==> src/rtl/band_seq_ctrl.sv <==
// Tap sequencer shared by the equalizer band FIR filters: one sequencing burst per
// accepted sample, a pipeline drain, then a single capture strobe.
module band_seq_ctrl #(
    parameter int NUM_TAPS = 1021,
    parameter int PIPE_DLY = 1,
    parameter int CNT_W    = 11
) (
    input  logic clk,
    input  logic rst_n,
    input  logic smpl_vld,
    input  logic q_full,
    input  logic clr_ovr,
    output logic sequencing,
    output logic cap,
    output logic busy,
    output logic overrun
);

    localparam int DLY_W = (PIPE_DLY > 1) ? $clog2(PIPE_DLY) : 1;
    localparam logic [CNT_W-1:0] TAP_LAST = CNT_W'(NUM_TAPS - 1);
    localparam logic [DLY_W-1:0] DLY_LAST = DLY_W'(PIPE_DLY - 1);

    typedef enum logic [1:0] {
        IDLE,
        SEQ,
        DRAIN,
        CAP
    } state_t;

    state_t             state;
    state_t             state_nxt;
    logic [CNT_W-1:0]   tap_cnt;
    logic [CNT_W-1:0]   tap_nxt;
    logic [DLY_W-1:0]   dly_cnt;
    logic [DLY_W-1:0]   dly_nxt;
    logic               ovr_evt;

    always_comb begin
        state_nxt = state;
        tap_nxt   = tap_cnt;
        dly_nxt   = dly_cnt;
        ovr_evt   = smpl_vld && (state != IDLE);

        case (state)
            IDLE: begin
                if (smpl_vld && q_full) begin
                    state_nxt = SEQ;
                    tap_nxt   = '0;
                end
            end
            SEQ: begin
                if (tap_cnt == TAP_LAST) begin
                    state_nxt = (PIPE_DLY == 0) ? CAP : DRAIN;
                    dly_nxt   = '0;
                end else if (tap_cnt > TAP_LAST) begin
                    state_nxt = IDLE;
                end else begin
                    tap_nxt = tap_cnt + 1'b1;
                end
            end
            DRAIN: begin
                // With no pipeline delay DRAIN is never entered; treat a stray visit as done.
                if ((PIPE_DLY == 0) || (dly_cnt == DLY_LAST)) begin
                    state_nxt = CAP;
                end else if (dly_cnt > DLY_LAST) begin
                    state_nxt = IDLE;
                end else begin
                    dly_nxt = dly_cnt + 1'b1;
                end
            end
            CAP: begin
                state_nxt = IDLE;
            end
            default: begin
                state_nxt = IDLE;
            end
        endcase
    end

    // Outputs are registered from the next state so they line up with the state register.
    always_ff @(posedge clk or negedge rst_n) begin
        if (!rst_n) begin
            state      <= IDLE;
            tap_cnt    <= '0;
            dly_cnt    <= '0;
            sequencing <= 1'b0;
            cap        <= 1'b0;
            busy       <= 1'b0;
            overrun    <= 1'b0;
        end else begin
            state      <= state_nxt;
            tap_cnt    <= tap_nxt;
            dly_cnt    <= dly_nxt;
            sequencing <= (state_nxt == SEQ);
            cap        <= (state_nxt == CAP);
            busy       <= (state_nxt != IDLE);
            if (ovr_evt) begin
                overrun <= 1'b1;
            end else if (clr_ovr) begin
                overrun <= 1'b0;
            end
        end
    end

endmodule
==> config.mk <==
export PLATFORM = ihp-sg13g2
export DESIGN_NAME = band_seq_ctrl
export DESIGN_NICKNAME = d
export VERILOG_FILES = /design/src/rtl/band_seq_ctrl.sv
export SDC_FILE = /design/constraint.sdc
export NUM_CORES = 1
export LEC_CHECK = 0
export BUFFER_PORTS_ARGS = -buffer_cell sg13g2_buf_1
export CAP_MARGIN = 20
export CORE_AREA = 22 22 85 88
export CTS_CLUSTER_DIAMETER = 150
export CTS_CLUSTER_SIZE = 6
export DETAILED_ROUTE_END_ITERATION = 8
export DIE_AREA = 0 0 107 110
export HOLD_SLACK_MARGIN = 0.15
export SYNTH_ARGS = -nofsm -noshare
export SYNTH_HDL_FRONTEND = slang
export SYNTH_SLANG_ARGS = --single-unit
==> constraint.sdc <==
create_clock -name clk -period 3.1 [get_ports clk]
set_input_delay 0.62 -clock clk [delete_from_list [all_inputs] [get_ports clk]]
set_output_delay 0.62 -clock clk [all_outputs]
set_load 0.05 [all_outputs]
Word level (Yosys, flattened, before mapping)

Index checks and enable logic that the tools add are counted.

Muxes and demuxes: 16
$add $sub $neg: 2
Eq/ne operators: 10
Div/mod/pow operators: 0
Bitwise operators: 0
Magnitude comparators: 2
Reductions and logical operators: 10
Multiply operators: 0
Shifts and indexed selects: 0

Operators with widths:

| operator                                                         | count |
|---|---|
| 2-to-1 mux 11 bit                                                | 3 |
| one-hot mux 11 bit (2 select lines)                              | 1 |
| adder 11 x 1 -> 11 bit (second input constant)                   | 1 |
| == test 11 x 10 -> 1 bit (second input constant)                 | 1 |
| greater-than comparator 11 x 10 -> 1 bit (second input constant) | 1 |
| 2-to-1 mux 2 bit                                                 | 5 |
| nonzero test 2 bit                                               | 5 |
| inequality test 2 bit (second input constant)                    | 4 |
| one-hot mux 2 bit (4 select lines)                               | 1 |
| == test 2 bit (second input constant)                            | 3 |
| 2-to-1 mux 1 bit                                                 | 5 |
| == test 2 x 1 -> 1 bit (second input constant)                   | 2 |
| AND reduction 4 bit                                              | 1 |
| logical AND 1 bit                                                | 2 |
| zero test 2 bit                                                  | 1 |
| one-hot mux 1 bit (2 select lines)                               | 1 |
| AND reduction 2 bit                                              | 1 |
| adder 1 bit (second input constant)                              | 1 |
| greater-than comparator 1 bit (second input constant)            | 1 |

Input port bits: 5
Output and inout bits: 4
Word-level logic and storage cells: 47
Register bits: 18
Memory bits (writable): 0
Memories: 0
Bits in read-only memories: 0
Latch bits: 0

Logic depth before layout (Yosys ltp)

Depth in word-level cells: 5
Gate-level depth with buffers: 6
Depth with buffers taken out: 4

Least setup slack after synthesis

No wires, ideal clock.

Kind: input to register
Start point: input q_full
End point: register tap_cnt[1]
Arrival time: 1.088 ns
Setup slack: 1.893 ns
Path buffers: 2
Stages: 5
Path through: and2_1 > buf_1 > a22oi_1 > buf_2 > a21o_1

Cells in the longest elaborated chain, start to end: 3

Ends and longest elaborated chain:

| what                                   | RTL line | text |
|---|---|---|
| from (decl)                            | 11       | `input logic q_full,` |
| logical AND 1 bit                      | 46       | `if (smpl_vld && q_full) begin` |
| inequality test 2 bit (no source line) | -        |  |
| AND reduction 4 bit (no source line)   | -        |  |
| to (signal assigned)                   | 92       | `tap_cnt <= tap_nxt;` |
| to (decl)                              | 32       | `logic [CNT_W-1:0] tap_cnt;` |

No other way between the ends.
A chain may end at the register's enable or synchronous reset.

Final worst setup path

Start point: register tap_cnt[6]
End point: register tap_cnt[4]

Cells in the longest elaborated chain, start to end: 3

Ends and longest elaborated chain:

| what                                                                                 | RTL line |
|---|---|
| greater-than comparator 11 x 10 -> 1 bit or == test 11 x 10 -> 1 bit (tied branches) | 55, 52 |
| inequality test 2 bit (no source line)                                               | - |
| AND reduction 4 bit (no source line) (*)                                             | - |

Every way passes the cells marked *; elsewhere a longest branch is shown, timed or not.

==> metrics <==
CTS tree built; pins over their slew limit 0; post-layout util 43.5%; area of the multi-input gates 715 um^2; Die Y roughly 110 um; synthesized area ~0.0017 mm^2; WL Metal3 1280 um; DP Area 0.00170 mm^2; placed cells 106; synth top area cells dfrbpq_1 (50%), a221oi_1 (6.1%), a21o_1 (5.3%); post-synthesis sequential area ratio 50.0%; Crit. End Element register; CORE AREA ~0.0040 mm^2; R2R setup slack between 1.5 and 2 ns; Slew @ Worst Pin around 0.37 ns; Final Instance Area 0.00176 mm^2; max_slew headroom 85.3%; remaining antenna violation count 0; Cells after Synth 99; non-filler instance count after layout 114; final hold vios 0; WP data required 3.17 ns; total clock sinks 17; post-synth net total 104; Final Setup Violations 0; RSZ-0062 raised after global routing false; tap cells 0; DR vias/cell 6.89; register area 833 um^2; clock buffer depth 2; GRT overflow 0; Skew-Pair Late Insertion Delay between 0.15 and 0.2 ns; CTS Buf Count 5; H-tree levels 2; largest net degree at the start of global routing 9; gr usage total 3.81%; hold buffers post-CTS 0; vias 786; Worst IR Drop VDD ~3.1 mV; routed wire length between 2000 and 3000 um; Critical Path Source Type register; post-synth cell types 25; max-fanout violation count 0; warnings from Yosys 1; max-cap violations 0; Metal4 wire len 181 um; fin crit period between 1 and 1.5 ns; Layout fillers 250; vias in the first global route 823; leak pwr 148 nW; clock root buffer buf_2; drt initial violations 38; skew final 0.00869 ns; pwr dens between 300 and 400 mW/mm^2; clock-pin slew on the worst setup and hold paths 0.06 ns; routability cong. 0.453; nets roughly 120; Die ar. 0.0118 mm^2; TNS Setup 0 ns; Area Overhead vs Synth 5.56%; wire per inst 25.4 um; Arr. time, crit path around 1.6 ns; fin crit share 48.3%; number of inserted diodes 0; mean post-synth cell area around 17 um^2; share of layout cells above drive strength 1 6.14%; worst setup margin 1.60 ns; Critical Path Fanout Max 8; post-CTS setup buffers 0; Initial Util 41.2%; Post-DP HPWL 2040 um; pre-CTS WS approximately 1.6 ns; HP Class register to register; Crit Path Category register to register; Port Buffers 8; initial antenna violation count 0; Yosys reg bits 17; Synth area leader dfrbpq_1; number of cell rows 17; Yosys top cell area share about half; total I/O pin count 9; DR DRC count 0; first-pass GRT wire length 4910 um; CTS resizes 0; DR pass1 iterations 4; Peak Freq 668 MHz; DIE WIDTH roughly 110 um; wl on Metal2 1430 um; status finished clean
==> layout make-up <==
cell class,instances,share of cell area [%]
clock buffers,5,2.58
multi-input cells,66,40.7
flip-flops and latches,17,47.4
repair buffers,13,5.37
inverters,10,3.10
clock inverters,3,0.929
==> cells by family after synthesis <==
family	after synthesis	synth area share, %
AO/OA/AOI/OAI	24	17.1
buffers and inverters	16	7.08
flip-flops	17	50.0
multiplexers	1	1.09
AND/OR/NAND/NOR	41	24.7
==> stage by stage <==
| stage | hold slack (ns) | power, mW |
|---|---|---|
| 5_1_grt | 0.313 | 0.717 |
| 2_1_floorplan | 0.268 | 0.551 |
| 6_report | 0.295 | 0.677 |
| 3_3_place_gp | 0.281 | 0.589 |
| 3_5_place_dp | 0.281 | 0.595 |
| 4_1_cts | 0.298 | 0.679 |
==> worst paths after layout <==
path                                               from                 endpoint  depth (start not counted)
worst max-delay path             tap_cnt[6]$_DFFE_PN0P_   tap_cnt[4]$_DFFE_PN0P_                          4
min in group asynchronous                         rst_n   tap_cnt[7]$_DFFE_PN0P_                          1
worst min register to register  tap_cnt[10]$_DFFE_PN0P_  tap_cnt[10]$_DFFE_PN0P_                          2
worst max register to register   tap_cnt[6]$_DFFE_PN0P_   tap_cnt[4]$_DFFE_PN0P_                          4
worst min-delay path            tap_cnt[10]$_DFFE_PN0P_  tap_cnt[10]$_DFFE_PN0P_                          2
max in group asynchronous                         rst_n   tap_cnt[6]$_DFFE_PN0P_                          2
==> cell usage in the layout (no fill, tap or decap), types with 2 or more instances in the layout <==
cell      netlist  layout
and4_1          3       3
nand3_1         5       5
dfrbpq_1       17      17
or2_1           2       2
nand2_1        10      10
buf_1           3      13
inv_1          10      13
nand4_1         6       6
nor2_1          2       2
a21oi_1         2       2
nand2b_1        2       2
o21ai_1         6       6
a21o_1          7       7
a22oi_1         2       2
buf_2           2       5
a221oi_1        7       7
nand3b_1        2       2
and2_1          4       4
==> where the power goes <==
| group | switching (mW) | internal, mW |
|---|---|---|
| Combinational | 0.110 | 0.0701 |
| Sequential | 0.0343 | 0.377 |
| Clock | 0.0507 | 0.0349 |
| Total | 0.195 | 0.482 |
==> flip-flops by register name, indices dropped and copies added, names as in the netlist <==
register / count
tap_cnt: 11
busy: 1
cap: 1
state: 2
sequencing: 1
overrun: 1
==> cells in the mapped netlist <==
cell type / instances
a21o_1: 7
a21oi_1: 2
a221oi_1: 7
nor2_1: 2
o21ai_1: 6
dfrbpq_1: 17
buf_1: 3
or2_1: 2
or4_1: 1
inv_1: 10
nor3_2: 1
and4_1: 3
nand3_1: 5
nand4_1: 6
nand2_1: 10
buf_2: 2
a22oi_1: 2
buf_8: 1
mux2_1: 1
nand3b_1: 2
and3_1: 1
and2_1: 4
nand2b_1: 2
or3_1: 1
and4_2: 1
==> critical path, cell delays in order, from the launching register on <==
cell and delay, ns:
dfrbpq_1 0.25, and3_1 0.27, nand3_1 0.28, a22oi_1 0.38
a21o_1 0.20
==> routing by layer <==
metal	up-vias	global-route usage, %	part of all wire, %
Metal5	-	0	0
Metal4	0	0	6.3
Metal3	37	6.08	44
Metal2	350	9.52	50
Metal1	399	-	-
(Power assumes the default switching activity.)
